### config.mk
export PLATFORM = asap7
export DESIGN_NAME = spi_mem_loader
export DESIGN_NICKNAME = d
export VERILOG_FILES = /design/src/rtl/spi_mem_loader_pkg.sv /design/src/rtl/spi_sync_edge.sv /design/src/rtl/spi_mem_loader.sv
export SDC_FILE = /design/constraint.sdc
export NUM_CORES = 1
export LEC_CHECK = 0
export ABC_CLOCK_PERIOD_IN_PS = 370
export BUFFER_PORTS_ARGS = -buffer_cell BUFx2_ASAP7_75t_R
export CAP_MARGIN = 20
export CORE_MARGIN = 1.2
export CORE_UTILIZATION = 49
export CORNER = TC
export CTS_BUF_LIST = BUFx16f_ASAP7_75t_R
export DETAILED_ROUTE_END_ITERATION = 6
export HOLD_SLACK_MARGIN = 10.0
export PLACE_DENSITY = 0.67
export SLEW_MARGIN = 10
export SYNTH_ARGS = -nofsm -noshare
export SYNTH_HDL_FRONTEND = slang
export SYNTH_SLANG_ARGS = --single-unit
### constraint.sdc
# times in ps, capacitances in fF
create_clock -name clk -period 370 [get_ports clk]
set_clock_uncertainty 20 [all_clocks]
set_input_delay 37 -clock clk [delete_from_list [all_inputs] [get_ports clk]]
set_output_delay 37 -clock clk [all_outputs]
set_load 1 [all_outputs]
### src/rtl/spi_mem_loader_pkg.sv
// Shared widths, select encodings and FSM states for the SPI memory loader.
// Latency: n/a (types and constants only); backpressure: n/a.
package spi_mem_loader_pkg;

  localparam int ADDR_W       = 4;
  localparam int DATA_W       = 8;
  localparam int DMEM_DEPTH   = 15;
  localparam int CMD_READ_BIT = 7;

  localparam logic SEL_IMEM = 1'b0;
  localparam logic SEL_DMEM = 1'b1;

  typedef enum logic [2:0] {
    IDLE,
    CMD,
    WDATA,
    RDATA,
    ERR
  } state_e;

  function automatic logic dmem_unmapped(input logic sel, input logic [ADDR_W-1:0] addr);
    return (sel == SEL_DMEM) && (int'(addr) >= DMEM_DEPTH);
  endfunction

endpackage

### src/rtl/spi_sync_edge.sv
// Synchronizes one asynchronous input and flags its rising/falling edges.
// Latency: SYNC_STAGES clk to q, edge pulses one clk wide; backpressure: none.
module spi_sync_edge #(
  parameter int SYNC_STAGES = 2
) (
  input  logic clk,
  input  logic rst,
  input  logic d,
  output logic q,
  output logic rise,
  output logic fall
);

  logic [SYNC_STAGES-1:0] sync_q;
  logic                   hist_q;

  // Resetting low means a chip select held low through reset never shows a falling edge.
  always_ff @(posedge clk or posedge rst) begin
    if (rst) begin
      sync_q <= '0;
      hist_q <= 1'b0;
    end else begin
      sync_q <= {sync_q[SYNC_STAGES-2:0], d};
      hist_q <= sync_q[SYNC_STAGES-1];
    end
  end

  assign q    = sync_q[SYNC_STAGES-1];
  assign rise = q & ~hist_q;
  assign fall = ~q & hist_q;

endmodule

### src/rtl/spi_mem_loader.sv
// SPI mode-0 slave that writes/reads back IMEM and DMEM and holds the core during frames.
// Latency: pin edges act SYNC_STAGES+1 clk later; backpressure: none, sclk must stay <= clk/8.
module spi_mem_loader
  import spi_mem_loader_pkg::*;
#(
  parameter int SYNC_STAGES = 2
) (
  input  logic              clk,
  input  logic              rst,
  input  logic              sclk,
  input  logic              csi,
  input  logic              csd,
  input  logic              mosi,
  output logic              miso,
  output logic              wr_en,
  output logic              wr_sel,
  output logic [ADDR_W-1:0] wr_addr,
  output logic [DATA_W-1:0] wr_data,
  output logic              rd_sel,
  output logic [ADDR_W-1:0] rd_addr,
  input  logic [DATA_W-1:0] rd_data,
  output logic              cpu_hold
);

  localparam int CNT_W = $clog2(DATA_W);

  logic sclk_s, sclk_rise, sclk_fall;
  logic csi_s, csi_rise, csi_fall;
  logic csd_s, csd_rise, csd_fall;
  logic mosi_s;
  logic [SYNC_STAGES-1:0] mosi_sync_q;

  spi_sync_edge #(.SYNC_STAGES(SYNC_STAGES)) u_sync_sclk (
    .clk(clk), .rst(rst), .d(sclk), .q(sclk_s), .rise(sclk_rise), .fall(sclk_fall));
  spi_sync_edge #(.SYNC_STAGES(SYNC_STAGES)) u_sync_csi (
    .clk(clk), .rst(rst), .d(csi), .q(csi_s), .rise(csi_rise), .fall(csi_fall));
  spi_sync_edge #(.SYNC_STAGES(SYNC_STAGES)) u_sync_csd (
    .clk(clk), .rst(rst), .d(csd), .q(csd_s), .rise(csd_rise), .fall(csd_fall));

  always_ff @(posedge clk or posedge rst) begin
    if (rst) mosi_sync_q <= '0;
    else     mosi_sync_q <= {mosi_sync_q[SYNC_STAGES-2:0], mosi};
  end
  assign mosi_s = mosi_sync_q[SYNC_STAGES-1];

  state_e             state_q, state_d;
  logic               sel_q, sel_d;
  logic [ADDR_W-1:0]  addr_q, addr_d;
  logic [CNT_W-1:0]   bit_cnt_q, bit_cnt_d;
  logic [DATA_W-1:0]  shift_q, shift_d;
  logic               reload_q, reload_d;
  logic               skip_fall_q, skip_fall_d;
  logic               armed_q, armed_d;
  logic               miso_q, miso_d;
  logic               wr_en_q, wr_en_d;
  logic               wr_sel_q, wr_sel_d;
  logic [ADDR_W-1:0]  wr_addr_q, wr_addr_d;
  logic [DATA_W-1:0]  wr_data_q, wr_data_d;

  logic               both_low, cs_rise, last_bit, frame_break, cmd_done;
  logic [DATA_W-1:0]  shift_in, rd_val;

  assign both_low    = armed_q && !csi_s && !csd_s;
  assign cs_rise     = (sel_q == SEL_DMEM) ? csd_rise : csi_rise;
  assign last_bit    = (bit_cnt_q == CNT_W'(DATA_W - 1));
  assign shift_in    = {shift_q[DATA_W-2:0], mosi_s};
  assign frame_break = both_low || cs_rise;
  assign cmd_done    = (state_q == CMD) && !frame_break && sclk_rise && last_bit;

  // A read command addresses memory in the same clk its last bit lands, so the first byte is ready before the next rise.
  assign rd_sel  = sel_q;
  assign rd_addr = (cmd_done && shift_in[CMD_READ_BIT]) ? shift_in[ADDR_W-1:0] : addr_q;
  assign rd_val  = dmem_unmapped(sel_q, rd_addr) ? '0 : rd_data;

  always_comb begin
    state_d     = state_q;
    sel_d       = sel_q;
    addr_d      = addr_q;
    bit_cnt_d   = bit_cnt_q;
    shift_d     = shift_q;
    reload_d    = 1'b0;
    skip_fall_d = skip_fall_q;
    armed_d     = armed_q || (csi_s && csd_s);
    wr_en_d     = 1'b0;
    wr_sel_d    = wr_sel_q;
    wr_addr_d   = wr_addr_q;
    wr_data_d   = wr_data_q;

    if (both_low) begin
      state_d = ERR;
    end else begin
      case (state_q)
        IDLE: begin
          if (armed_q && !sclk_s && (csi_fall ^ csd_fall)) begin
            state_d   = CMD;
            sel_d     = csd_fall ? SEL_DMEM : SEL_IMEM;
            bit_cnt_d = '0;
          end
        end
        ERR: begin
          if (csi_s && csd_s) state_d = IDLE;
        end
        CMD: begin
          if (cs_rise) begin
            state_d = IDLE;
          end else if (sclk_rise) begin
            shift_d   = shift_in;
            bit_cnt_d = bit_cnt_q + 1'b1;
            if (last_bit) begin
              addr_d = shift_in[ADDR_W-1:0];
              if (shift_in[CMD_READ_BIT]) begin
                state_d     = RDATA;
                shift_d     = rd_val;
                skip_fall_d = 1'b1;
              end else begin
                state_d = WDATA;
              end
            end
          end
        end
        WDATA: begin
          if (cs_rise) begin
            state_d = IDLE;
          end else if (sclk_rise) begin
            shift_d   = shift_in;
            bit_cnt_d = bit_cnt_q + 1'b1;
            if (last_bit) begin
              wr_en_d   = !dmem_unmapped(sel_q, addr_q);
              wr_sel_d  = sel_q;
              wr_addr_d = addr_q;
              wr_data_d = shift_in;
              addr_d    = addr_q + 1'b1;
            end
          end
        end
        RDATA: begin
          // Each freshly loaded byte keeps its MSB on miso through the following fall.
          if (cs_rise) begin
            state_d = IDLE;
          end else if (reload_q) begin
            shift_d = rd_val;
          end else if (sclk_rise) begin
            bit_cnt_d = bit_cnt_q + 1'b1;
            if (last_bit) begin
              addr_d      = addr_q + 1'b1;
              reload_d    = 1'b1;
              skip_fall_d = 1'b1;
            end
          end else if (sclk_fall) begin
            if (skip_fall_q) skip_fall_d = 1'b0;
            else             shift_d     = {shift_q[DATA_W-2:0], 1'b0};
          end
        end
        default: state_d = IDLE;
      endcase
    end

    miso_d = (state_d == RDATA) ? shift_d[DATA_W-1] : 1'b0;
  end

  always_ff @(posedge clk or posedge rst) begin
    if (rst) begin
      state_q     <= IDLE;
      sel_q       <= SEL_IMEM;
      addr_q      <= '0;
      bit_cnt_q   <= '0;
      shift_q     <= '0;
      reload_q    <= 1'b0;
      skip_fall_q <= 1'b0;
      armed_q     <= 1'b0;
      miso_q      <= 1'b0;
      wr_en_q     <= 1'b0;
      wr_sel_q    <= SEL_IMEM;
      wr_addr_q   <= '0;
      wr_data_q   <= '0;
    end else begin
      state_q     <= state_d;
      sel_q       <= sel_d;
      addr_q      <= addr_d;
      bit_cnt_q   <= bit_cnt_d;
      shift_q     <= shift_d;
      reload_q    <= reload_d;
      skip_fall_q <= skip_fall_d;
      armed_q     <= armed_d;
      miso_q      <= miso_d;
      wr_en_q     <= wr_en_d;
      wr_sel_q    <= wr_sel_d;
      wr_addr_q   <= wr_addr_d;
      wr_data_q   <= wr_data_d;
    end
  end

  assign miso     = miso_q;
  assign wr_en    = wr_en_q;
  assign wr_sel   = wr_sel_q;
  assign wr_addr  = wr_addr_q;
  assign wr_data  = wr_data_q;
  assign cpu_hold = (state_q == CMD) || (state_q == WDATA) || (state_q == RDATA);

endmodule

# After elaboration in Yosys (flattened, before gate mapping)
# Cells that the tools add are included.
[word_totals]
ff_bits = 48
in_bits = 14
output_inout_bits = 21
word_cells = 156
[op_classes]
addsub = 2
magnitude_cmp = 2
n_eq_ne = 21
n_mux = 63
bitwise_logic = 15
n_reduce_logical = 32
[ops]
columns = ["cell", "count"]
rows = [
  ["8-bit two-way mux", 13],
  ["3-bit two-way mux", 12],
  ["4-bit two-way mux", 9],
  ["1-bit two-way mux", 24],
  ["8-bit one-hot mux with 3 select lines", 1],
  ["2-bit != test (second input constant)", 10],
  ["10-bit AND reduction", 2],
  ["3-bit != test (second input constant)", 5],
  ["3-bit one-hot mux with 4 select lines", 1],
  ["4-bit one-hot mux with 3 select lines", 1],
  ["1-bit logical AND", 11],
  ["3-bit by 2-bit == test with 1-bit output (second input constant)", 3],
  ["3-bit one-hot mux with 3 select lines", 1],
  ["4-bit greater-or-equal comparator (second input constant)", 2],
  ["1-bit inverter", 8],
  ["8-bit AND reduction", 1],
  ["1-bit bitwise AND", 6],
  ["3-bit == test (second input constant)", 2],
  ["6-bit AND reduction", 1],
  ["3-bit nonzero test", 2],
  ["1-bit logical NOT", 5],
  ["5-bit AND reduction", 1],
  ["4-bit by 1-bit adder with 4-bit output (second input constant)", 1],
  ["1-bit logical OR", 4],
  ["other kinds (8)", 9],
]

# Logic depth before layout (Yosys ltp)
# Gate-level depths: netlist of the first run.
[logic_depth]
word_depth = 20
mapped_depth = 10
ltp_nobuf = 7

# By module
# From an unflattened synthesis of the first run, not the netlist that was laid out.
[unflattened]
cells_unflattened = 325
area_unflattened_um2 = 44.396
[by_module_without_submodules]
columns = ["mod", "instances", "cells_each", "area_each_um2", "seq_area_each_um2"]
rows = [
  ["spi_mem_loader", 1, 298, 39.628, 14.784],
  ["spi_sync_edge", 3, 9, 1.589, 1.137],
]

# Least setup slack after synthesis of the first run
# OpenSTA, ideal clock, no wires.
[synth_timing]
path_type = "register to register"
startpoint = "register state_q[0]"
endpoint = "register miso_q (netlist: miso)"
arrival_ps = 305.5
setup_slack_ps = 23.7
path_stages_with_launch = 8
synth_period_minus_slack_ps = 346.3
cell_sequence = "DFFASRHQNx1 > INVx1 > AND3x1 > AND3x2 > AO21x1 > AO21x1 > AO211x2 > AO32x2"
[synth_via]
elab_chain_cells = 16
word_cells_on_any_way = 32
cone_classes = "1 x order compare; 5 x eq/ne; 19 x mux; 7 x reduce/logical"
[synth_rtl]
columns = ["element", "line", "source"]
rows = [
  ["start, declared", "spi_mem_loader.sv:46", "state_e state_q, state_d;"],
  ["start signal, assigned", "spi_mem_loader.sv:177", "state_q <= state_d;"],
  ["3-bit by 1-bit == test with 1-bit output", "spi_mem_loader.sv:68, spi_mem_loader.sv:92", ""],
  ["1-bit logical AND (3 in a row)", "spi_mem_loader.sv:68", "assign cmd_done = (state_q == CMD) && !frame_break && sclk_rise && last_bit;"],
  ["1-bit logical AND", "spi_mem_loader.sv:72", "assign rd_addr = (cmd_done && shift_in[CMD_READ_BIT]) ? shift_in[ADDR_W-1:0] : addr_q;"],
  ["4-bit two-way mux", "spi_mem_loader.sv:72", ""],
  ["4-bit greater-or-equal comparator", "spi_mem_loader_pkg.sv:22", "return (sel == SEL_DMEM) && (int'(addr) >= DMEM_DEPTH);"],
  ["1-bit logical AND", "spi_mem_loader_pkg.sv:22", ""],
  ["8-bit two-way mux", "spi_mem_loader.sv:73", "assign rd_val = dmem_unmapped(sel_q, rd_addr) ? '0 : rd_data;"],
  ["8-bit two-way mux", "spi_mem_loader.sv:111", "if (shift_in[CMD_READ_BIT]) begin"],
  ["8-bit two-way mux", "spi_mem_loader.sv:109", "if (last_bit) begin"],
  ["8-bit two-way mux", "spi_mem_loader.sv:106", "end else if (sclk_rise) begin"],
  ["8-bit two-way mux", "spi_mem_loader.sv:104", "if (cs_rise) begin"],
  ["8-bit one-hot mux with 3 select lines", "spi_mem_loader.sv:92", "case (state_q)"],
  ["8-bit two-way mux", "spi_mem_loader.sv:89", "if (both_low) begin"],
  ["1-bit two-way mux (*)", "spi_mem_loader.sv:158", "miso_d = (state_d == RDATA) ? shift_d[DATA_W-1] : 1'b0;"],
  ["named net miso_d", "spi_mem_loader.sv:54", "logic miso_q, miso_d;"],
  ["end signal, assigned", "spi_mem_loader.sv:185", "miso_q <= miso_d;"],
  ["end, declared", "spi_mem_loader.sv:54", ""],
]
# Mark *: on every way through the listed nets, which the timed path passes. The rest lies on a longest branch. The select of a mux whose other input is x is not followed.
# A chain may end at the register's enable or synchronous reset.

# Worst setup path after layout of the first run
[layout_timing]
startpoint = "register sel_q (netlist: rd_sel)"
endpoint = "output rd_addr[0]"
[layout_via]
elab_chain_cells = 8
[layout_rtl]
columns = ["element", "line", "source"]
rows = [
  ["start, declared", "spi_mem_loader.sv:47", "logic sel_q, sel_d;"],
  ["start signal, assigned", "spi_mem_loader.sv:178", "sel_q <= sel_d;"],
  ["1-bit two-way mux", "spi_mem_loader.sv:64", "assign cs_rise = (sel_q == SEL_DMEM) ? csd_rise : csi_rise;"],
  ["1-bit logical OR", "spi_mem_loader.sv:67", "assign frame_break = both_low || cs_rise;"],
  ["1-bit logical NOT", "spi_mem_loader.sv:68", ""],
  ["1-bit logical AND (3 in a row)", "spi_mem_loader.sv:68", ""],
  ["1-bit logical AND", "spi_mem_loader.sv:72", ""],
  ["4-bit two-way mux", "spi_mem_loader.sv:72", ""],
  ["end, declared", "spi_mem_loader.sv:20", "output logic [ADDR_W-1:0] rd_addr,"],
]
# Every way passes these cells.

==> implementation parameters, run 1 <==
Parameter                              Value

Worst setup path
  Startpoint types ... flip-flop
  Critical-path cell list ... INVx5, OR3x2, AND3x2, NAND2x2, NAND2x1, OA21x2, BUFx2
  Critical path's largest stage delay ... 76 ps
  Reg2reg path depth ... 7
  Type of the setup path with the least slack ... flip-flop to output port
  Number of gates on the worst path with buffers counted ... 7
  Buffer and inverter count on the worst path ... 2
  Data arrival time of the critical path ... 295 ps
  CP Capture Type ... output port
  CP max FO ... 12
  Top Family by Delay on Critical Path ... simple AND/OR/NAND/NOR gates
  Worst path slowest cell ... DFFASRHQNx1
  Worst Path Required ... 313 ps

Placed design
  Gp weighted congestion ... 0.5348
  # port buffers ... 34
  HPWL after DPL ... 653.3 um

Detailed routing
  M3 layer wire length in the routed design ... 460 um
  Sum of routed wire segments on M2 ... 306 um
  Vias per Instance ... 6.712
  Vias ... 3,235
  Number of DRC violations after detailed-routing iteration 0 ... 113
  Detailed-router iteration count before antenna repair ... 3
  Post-DRT Antenna Nets ... 0
  Wire length per cell ... 1.776 um
  Wire length on M4 ... 60 um
  Total length of routed wires ... 856 um
  Residual DRC ... 0

Synth
  Yosys synthesis warning count ... 1
  Post-synthesis sequential element count ... 48
  Cell variety after synth ... 38
  Synth Cell Area ... 43.20 um2
  Part of the Yosys area used for sequential elements ... 42.12%
  Average instance area after synthesis ... 0.1359 um2
  Post-synthesis cell count ... 318

Floorplanning
  Total number of placement rows ... 34
  Initial core utilization ... 50.37%
  Core box area ... 85.76 um2
  Area of the die ... 139.0 um2
  I/O pin count ... 35
  Die Width ... 11.79 um
  Die height ... 11.79 um

Final layout
  Area used by sequential logic in the layout ... 18.20 um2
  Synth-to-layout area growth ... 20.38%
  Area of the multi-input gates ... 21.07 um2
  Proportion of layout cells with a drive suffix above 1 ... 36.47%
  Post-Route Utilization ... 60.64%
  Number of inserted diodes ... 0
  FILL cells ... 501
  Count of nets after finishing ... 428
  Commonest non-fill, non-tap cells in the layout ... DFFASRHQNx1, TIEHIx1, BUFx2

GRT
  Total gr overflow ... 0
  Global-route wire length before repair ... 1.397 mm
  Vias in the first global route ... 2,972
  Pin count of the biggest net entering global routing ... 49
  Total routing resource utilization after global routing ... 7.796%

STA
  Setup-violating endpoint count in the final report ... 0
  Slew Limit Fails ... 0
  Slew at the pin closest to its max-slew limit ... 206.2 ps
  Setup repair after global routing missed its margin ... no
  Max-slew headroom ... 35.56%
  Number of hold violations in the final report ... 0
  Setup TNS after final layout ... 0 ps
  Fin crit share ... 95.09%
  Max frequency ... 2.842 GHz
  Time the worst path needs with I/O delays and setup ... 351.8 ps

Run
  Max capacitance violation total ... 0

Power
  Total design power ... 0.4289 mW
  Leak pwr ... 43.01 nW
  Net Sw Frac ... 33.33%
  Proportion of power drawn by combinational gates ... 27.9%
  Worst VDD drop ... 2.925 mV
  Fraction of power consumed by the clock network ... 35.8%
  Total power density per cell area ... 8248 mW/mm2
  Switch Pwr ... 0.1430 mW
  Sequential share of power ... 36.3%
  Internal Dissipation ... 0.2859 mW

Clock network
  Clock sink total ... 48
  Total CTS buffers ... 5
  Buffer cell driving the clock tree root ... BUFx16f
  CTS tree ... built
  H-tree depth ... 2
  Maximum buffer depth of the clock tree ... 2
  Insertion delay of the later-clocked pin in the worst-skew pair ... 42 ps
  Clock slew seen by the registers of the worst setup and hold paths ... 13 ps

Outcome
  Result of the run ... complete, no violations

Hold path
  Hold WC Path Type ... primary input to flip-flop
  Hold path cells ... 3
-- layer usage --
layer	global-route usage, %	up-vias	part of all wire, %
M7	0	-	0
M3	17.48	169	54
M2	16.28	1810	36
M6	0	0	0
M1	-	1228	-
M5	2.301	0	3.3
M4	1.678	28	7.0
-- registers in the layout, summed over array words and instances, names as in the netlist --
name / flops
wr_addr: 4
wr_data: 8
u_sync_sclk.hist_q: 1
reload_q: 1
u_sync_csi.hist_q: 1
addr_q: 4
shift_q: 8
wr_sel: 1
u_sync_csd.sync_q: 2
rd_sel: 1
u_sync_sclk.sync_q: 2
skip_fall_q: 1
miso: 1
armed_q: 1
wr_en: 1
mosi_sync_q: 2
u_sync_csd.hist_q: 1
bit_cnt_q: 3
u_sync_csi.sync_q: 2
state_q: 3
-- power by group through the flow --
stage               Combinational, mW  Clock [mW]  Sequential, mW
finish                          0.120       0.153           0.156
global route                    0.125       0.160           0.157
CTS                             0.119       0.155           0.156
detailed placement              0.117           0           0.158
global placement                0.116           0           0.158
floorplan                       0.100           0           0.152
-- logic make-up (layout without fill, tap and decap cells) --
kind of cell / after synthesis / count (layout) / synth area share [%]
AOI/OAI and AO/OA: 102 / 102 / 26.39
buffers and inverters: 64 / 113 / 9.180
DFF: 48 / 48 / 42.12
other: 1 / 48 / 0.1012
and+or+nand+nor: 103 / 103 / 22.21
-- stage by stage --
step | cell area [um2] | worst slack, ps | cells | hold WS, ps
6_report | 52.01 | 18.15 | 482 | 10.38
5_1_grt | 52.01 | 8.093 | 482 | 10.36
4_1_cts | 51.77 | 6.388 | 480 | 10.67
3_5_place_dp | 49.44 | 27.97 | 465 | 22.48
3_3_place_gp | 49.44 | 29.49 | 465 | 22.36
2_1_floorplan | 45.26 | 23.65 | 365 | 6.624
-- repair_timing --
| action | CTS | global route |
|---|---|---|
| setup endpoints to repair | 0 | 1 |
| hold endpoints to repair | 4 | 1 |
| resized for setup | 0 | 2 |
| hold buffers | 8 | 1 |
| setup buffers | 0 | 1 |
-- worst register-to-register path, stage by stage (launching register included) --
cell and delay [ps]:
DFFASRHQNx1 78, INVx5 14, OR3x2 28, AND3x2 53, AND3x1 62, AO21x1 28
AO32x1 24, OA21x2 21
-- cell type report --
type | count | share of cell area, %
Tie cell | 48 | 4.037
Tap cell | 68 | 3.813
Multi-Input combinational cell | 205 | 40.51
Clock inverter | 2 | 0.2803
Timing Repair Buffer | 62 | 9.336
Sequential cell | 48 | 34.99
Inverter | 44 | 3.953
Clock buffer | 5 | 3.084
-- Yosys cell counts (all sizes together) --
master,count,share of area (%)
AOI21,6,1.6
TIEHI,1,0.10
AND4,5,1.2
OR3,17,3.5
AOI22,6,2.0
AND3,17,3.5
NOR2,4,0.81
AOI211,3,1.2
BUF,20,4.5
OA22,1,0.34
AND2,10,2.3
AO221,1,0.34
AO22,1,0.34
OA21,38,9.0
OAI21,8,2.2
AND5,3,0.81
DFFASRHQN,48,42
OR5,1,0.27
OA211,10,2.7
AO21,23,4.8
AO32,3,0.84
NAND3,2,0.74
OR2,2,0.40
NAND2,39,7.9
OR4,3,0.74
AO211,2,1.1
INV,44,4.7
-- worst paths after layout --
check / endpoint / startpoint / slack, ps
max: rd_addr[0] / rd_sel / 18
min in group asynchronous: mosi_sync_q[0] / rst / 23
max reg2reg: shift_q[0] / rd_sel / 23
min: u_sync_csd.sync_q[0] / csd / 10
min reg2reg: u_sync_csi.sync_q[1] / u_sync_csi.sync_q[0] / 27
max in group asynchronous: miso / rst / 262
(Power assumes the default switching activity.)
==> run 2, diff against run 1 <==
==> constraint.sdc (replaced) <==
# times in ps, capacitances in fF
create_clock -name clk -period 370 [get_ports clk]
set_clock_uncertainty 20 [all_clocks]
set_input_delay 74 -clock clk [delete_from_list [all_inputs] [get_ports clk]]
set_output_delay 74 -clock clk [all_outputs]
set_load 1 [all_outputs]
==> run 2 against run 1 <==
Net effect:
- first-iteration DRC count increased by 14%
- total power increased by 2.6%
- cell count increased by 0.62%
==> implementation parameters, run 2 (synthesis gave the netlist of run 1 again) <==
Parameter                              Value

Worst setup path
  Type of the setup path with the least slack ... flip-flop to output port
  CP max FO ... 6
  CP Capture Type ... output port
  Worst Path Required ... 276 ps
  Buffer and inverter count on the worst path ... 1
  Worst path slowest cell ... DFFASRHQNx1
  Critical-path cell list ... OR3x2, AND3x4, NAND2x2, NAND2x1, OA21x2, BUFx2
  Startpoint types ... flip-flop
  Critical path's largest stage delay ... 78 ps
  Data arrival time of the critical path ... 269 ps
  Top Family by Delay on Critical Path ... simple AND/OR/NAND/NOR gates

STA
  Setup TNS after final layout ... 0 ps
  Slew Limit Fails ... 0
  Max-slew headroom ... 34.76%
  Setup-violating endpoint count in the final report ... 0
  Slew at the pin closest to its max-slew limit ... 208.8 ps
  Number of hold violations in the final report ... 0
  Fin crit share ... 98.18%
  Max frequency ... 2.753 GHz
  Time the worst path needs with I/O delays and setup ... 363.3 ps

Detailed routing
  Vias ... 3,211
  Residual DRC ... 0
  Sum of routed wire segments on M2 ... 305 um
  Vias per Instance ... 6.621
  Wire length on M4 ... 66 um
  M3 layer wire length in the routed design ... 464 um
  Wire length per cell ... 1.775 um
  Post-DRT Antenna Nets ... 0
  Number of DRC violations after detailed-routing iteration 0 ... 129
  Total length of routed wires ... 861 um
  Detailed-router iteration count before antenna repair ... 4

Outcome
  Result of the run ... complete, no violations

Floorplanning
  I/O pin count ... 35
  Area of the die ... 139.0 um2
  Die Width ... 11.79 um
  Total number of placement rows ... 34
  Core box area ... 85.76 um2
  Initial core utilization ... 50.37%
  Die height ... 11.79 um

Power
  Total design power ... 0.4401 mW
  Leak pwr ... 44.70 nW
  Total power density per cell area ... 8351 mW/mm2
  Worst VDD drop ... 2.928 mV

Clock network
  Maximum buffer depth of the clock tree ... 2
  Insertion delay of the later-clocked pin in the worst-skew pair ... 42 ps
  Clock slew seen by the registers of the worst setup and hold paths ... 14 ps
  Total CTS buffers ... 5
  CTS tree ... built
  Buffer cell driving the clock tree root ... BUFx16f
  H-tree depth ... 2
  Clock sink total ... 48
  Cts hold-fix bufs ... 0

Final layout
  Count of nets after finishing ... 430
  Area used by sequential logic in the layout ... 18.20 um2
  FILL cells ... 494
  Synth-to-layout area growth ... 22.00%
  Final Instance Area ... 52.71 um2
  Commonest non-fill, non-tap cells in the layout ... DFFASRHQNx1, TIEHIx1, NAND2x1, OA21x2, INVx1
  Number of inserted diodes ... 0
  Area of the multi-input gates ... 21.32 um2
  Proportion of layout cells with a drive suffix above 1 ... 36.93%
  Post-Route Utilization ... 61.46%

Placed design
  Cell Area, Placed ... 49.35 um2
  # port buffers ... 34
  HPWL after DPL ... 644.4 um
  Gp weighted congestion ... 0.5466

GRT
  Vias in the first global route ... 2,984
  Total routing resource utilization after global routing ... 7.792%
  Total gr overflow ... 0
  Pin count of the biggest net entering global routing ... 49
  Global-route wire length before repair ... 1.397 mm

Hold path
  Hold WC Path Type ... primary input to flip-flop

Run
  Max capacitance violation total ... 0
-- run 2: per-stage QoR --
stage	std cells	hold WS (ps)	setup slack, ps
floorplan	365	26.63	22.42
finish	485	12.87	6.733
global route	485	11.98	-0.2787
CTS	480	13.23	2.046
global placement	464	26.74	29.22
detailed placement	464	27.01	26.94
-- run 2: per-layer routing --
| metal | vias up | share of wire, % | track usage (%) |
|---|---|---|---|
| M6 | 0 | 0 | 0 |
| M7 | - | 0 | 0 |
| M3 | 165 | 54 | 17.34 |
| M5 | 0 | 2.8 | 1.853 |
| M1 | 1233 | - | - |
| M2 | 1784 | 35 | 16.67 |
| M4 | 29 | 7.7 | 1.823 |
-- run 2: area by class of cell --
type / instances / share of cell area [%]
tie: 48 / 3.983
timing repair buffer: 64 / 9.793
clock buffer: 5 / 3.043
multi-input combinational: 205 / 40.44
clock inverter: 3 / 0.5256
tap: 68 / 3.762
sequential: 48 / 34.52
inverter: 44 / 3.928
-- run 2: final timing paths --
| check | cells past startpoint | slack (ps) | endpoint | from |
|---|---|---|---|---|
| worst min register to register | 1 | 27 | u_sync_csd.sync_q[1] | u_sync_csd.sync_q[0] |
| max in group asynchronous | 2 | 226 | shift_q[5] | rst |
| worst max register to register | 7 | 17 | miso | rd_sel |
| worst min-delay path | 1 | 13 | u_sync_csd.sync_q[0] | csd |
| min in group asynchronous | 2 | 61 | mosi_sync_q[1] | rst |
| worst max-delay path | 6 | 7 | rd_addr[0] | rd_sel |
-- run 2: repair_timing --
action                                  CTS  global route
setup buffers                             8             5
endpoints found under the setup margin    4             1
pin swaps                                 4             2
resized for setup                         3             2
-- run 2: power by group --
group / total, mW / internal [mW] / leakage (nW) / switching (mW)
logic: 0.124 / 0.0589 / 34.2 / 0.0655
clock network: 0.161 / 0.0979 / 2.89 / 0.0629
registers: 0.155 / 0.135 / 7.64 / 0.0201
total: 0.440 / 0.292 / 44.7 / 0.149
==> run 3, diff against run 2 <==
Settings changed: PLACE_DENSITY 0.67 to 0.75.
==> run 3 against run 2 <==
Net effect:
- sequential share of layout area rose by 0.27 points
- count of clock-buffer cells in the layout stayed put
- critical path depth is 1 higher
- wire length decreased by 1.9%
- utilization decreased by 0.48 points
- via count shrank 0.16%
- setup slack worse by 3.9 ps
- first-iteration DRC count down 53%
- fmax down 1.1%
- highest routed layer unchanged
- non-clock buffer count decreased by 3
- largest power group is now sequential cells
==> implementation parameters, run 3 (synthesis gave the netlist of run 1 again) <==
Parameter                              Value

Outcome
  Result of the run ... complete, no violations

Detailed routing
  Wire length per cell ... 1.753 um
  Post-DRT Antenna Nets ... 0
  Total length of routed wires ... 845 um
  Vias ... 3,206
  Detailed-router iteration count before antenna repair ... 4
  Number of DRC violations after detailed-routing iteration 0 ... 61
  Residual DRC ... 0
  Vias per Instance ... 6.651

GRT
  Pin count of the biggest net entering global routing ... 49
  Global-route wire length before repair ... 1.398 mm
  Vias in the first global route ... 3,032
  Total gr overflow ... 0
  Total routing resource utilization after global routing ... 7.692%

STA
  Slew at the pin closest to its max-slew limit ... 202.7 ps
  Time the worst path needs with I/O delays and setup ... 367.1 ps
  Setup repair after global routing missed its margin ... yes
  Slew Limit Fails ... 0
  Setup-violating endpoint count in the final report ... 0
  Max frequency ... 2.724 GHz
  Worst hold slack after final layout ... 14.78 ps
  Number of hold violations in the final report ... 0
  Max-slew headroom ... 36.66%
  Post-route setup slack ... 2.876 ps
  Fin crit share ... 99.22%

Clock network
  H-tree depth ... 2
  Clock sink total ... 48
  Buffer cell driving the clock tree root ... BUFx16f
  Insertion delay of the later-clocked pin in the worst-skew pair ... 41 ps
  Total CTS buffers ... 5
  Clock slew seen by the registers of the worst setup and hold paths ... 12 ps
  Maximum buffer depth of the clock tree ... 2
  CTS tree ... built

Placed design
  HPWL after DPL ... 631.6 um
  Cell Area, Placed ... 49.27 um2
  Gp weighted congestion ... 0.5576
  Setup Slack @ Placement ... 20.73 ps
  # port buffers ... 34

Worst setup path
  Worst Path Required ... 276 ps
  Type of the setup path with the least slack ... flip-flop to output port
  Data arrival time of the critical path ... 273 ps
  CP max FO ... 5
  Startpoint types ... flip-flop
  CP Capture Type ... output port

Power
  Leak pwr ... 43.80 nW
  Total power density per cell area ... 8224 mW/mm2
  Total design power ... 0.4301 mW
  Worst VDD drop ... 2.710 mV

Final layout
  Count of nets after finishing ... 427
  Proportion of layout cells with a drive suffix above 1 ... 36.23%
  Commonest non-fill, non-tap cells in the layout ... DFFASRHQNx1, TIEHIx1, INVx1, NAND2x1, OA21x2
  FILL cells ... 455
  Final Instance Area ... 52.30 um2
  Synth-to-layout area growth ... 21.06%
  Number of inserted diodes ... 0

Hold path
  Hold WC Path Type ... primary input to flip-flop

Floorplanning
  Core box area ... 85.76 um2
  Area of the die ... 139.0 um2
  Total number of placement rows ... 34
  Initial core utilization ... 50.37%
  I/O pin count ... 35
  Die height ... 11.79 um
  Die Width ... 11.79 um

Run
  Max capacitance violation total ... 0
## run 3: worst paths after layout
check | start | endpoint | slack (ps) | cells past startpoint
setup reg to reg | rd_sel | addr_q[0] | 18 | 7
max in group asynchronous | rst | wr_data[3] | 227 | 2
hold / removal | csd | u_sync_csd.sync_q[0] | 15 | 1
min in group asynchronous | rst | u_sync_csi.sync_q[0] | 58 | 2
setup / recovery | u_sync_csi.sync_q[1] | rd_addr[0] | 3 | 7
hold reg to reg | u_sync_sclk.sync_q[0] | u_sync_sclk.sync_q[1] | 27 | 1
## run 3: metrics by stage
stage                     setup TNS, ps  instances  utilization (%)
after floorplan                       0        365                -
after global placement                0        463            57.45
after detailed placement              0        463            57.45
after CTS                             0        481            60.86
after global routing             -5.384        482            60.98
final                                 0        482            60.98
## run 3: metal layers
metal	up-vias	GRT usage (%)	wire [um]	share of wire, %
M5	0	1.674	17	2.0
M2	1750	16.12	293	35
M1	1227	-	-	-
M3	202	17.21	453	54
M7	-	0	0	0
M4	27	2.199	81	9.6
M6	0	0	0	0
## run 3: power by group
| part | total [mW] | switching, mW | leakage, nW | internal [mW] |
|---|---|---|---|---|
| clock network | 0.154 | 0.0579 | 2.74 | 0.0958 |
| registers | 0.156 | 0.0211 | 7.64 | 0.135 |
| logic | 0.120 | 0.0635 | 33.4 | 0.0568 |
| total | 0.430 | 0.143 | 43.8 | 0.287 |
## run 3: repair_timing
action | in CTS | in global routing
resized for setup | 3 | 1
pin swaps | 4 | 0
hold buffers | 0 | 0
endpoints found under the setup margin | 4 | 4
setup buffers | 10 | 1
## run 3: layout make-up
class                           instances  area [um2]  area share (%)
Tie cell                               48       2.100           4.014
Clock buffer                            5       1.604           3.067
Sequential cell                        48       18.20           34.79
Tap cell                               68       1.983           3.791
Clock inverter                          3      0.1895          0.3624
Inverter                               44       2.056           3.931
Multi-Input combinational cell        205       21.26           40.65
Timing Repair Buffer                   61       4.913           9.395
## run 3: worst max-delay path: stages (launching register included)
cell and delay (ps):
DFFASRHQNx1 73, INVx2 19, OR3x1 38, AND3x4 33, NAND2x2 21, NAND2x1 11, OA21x2 18, BUFx3 18
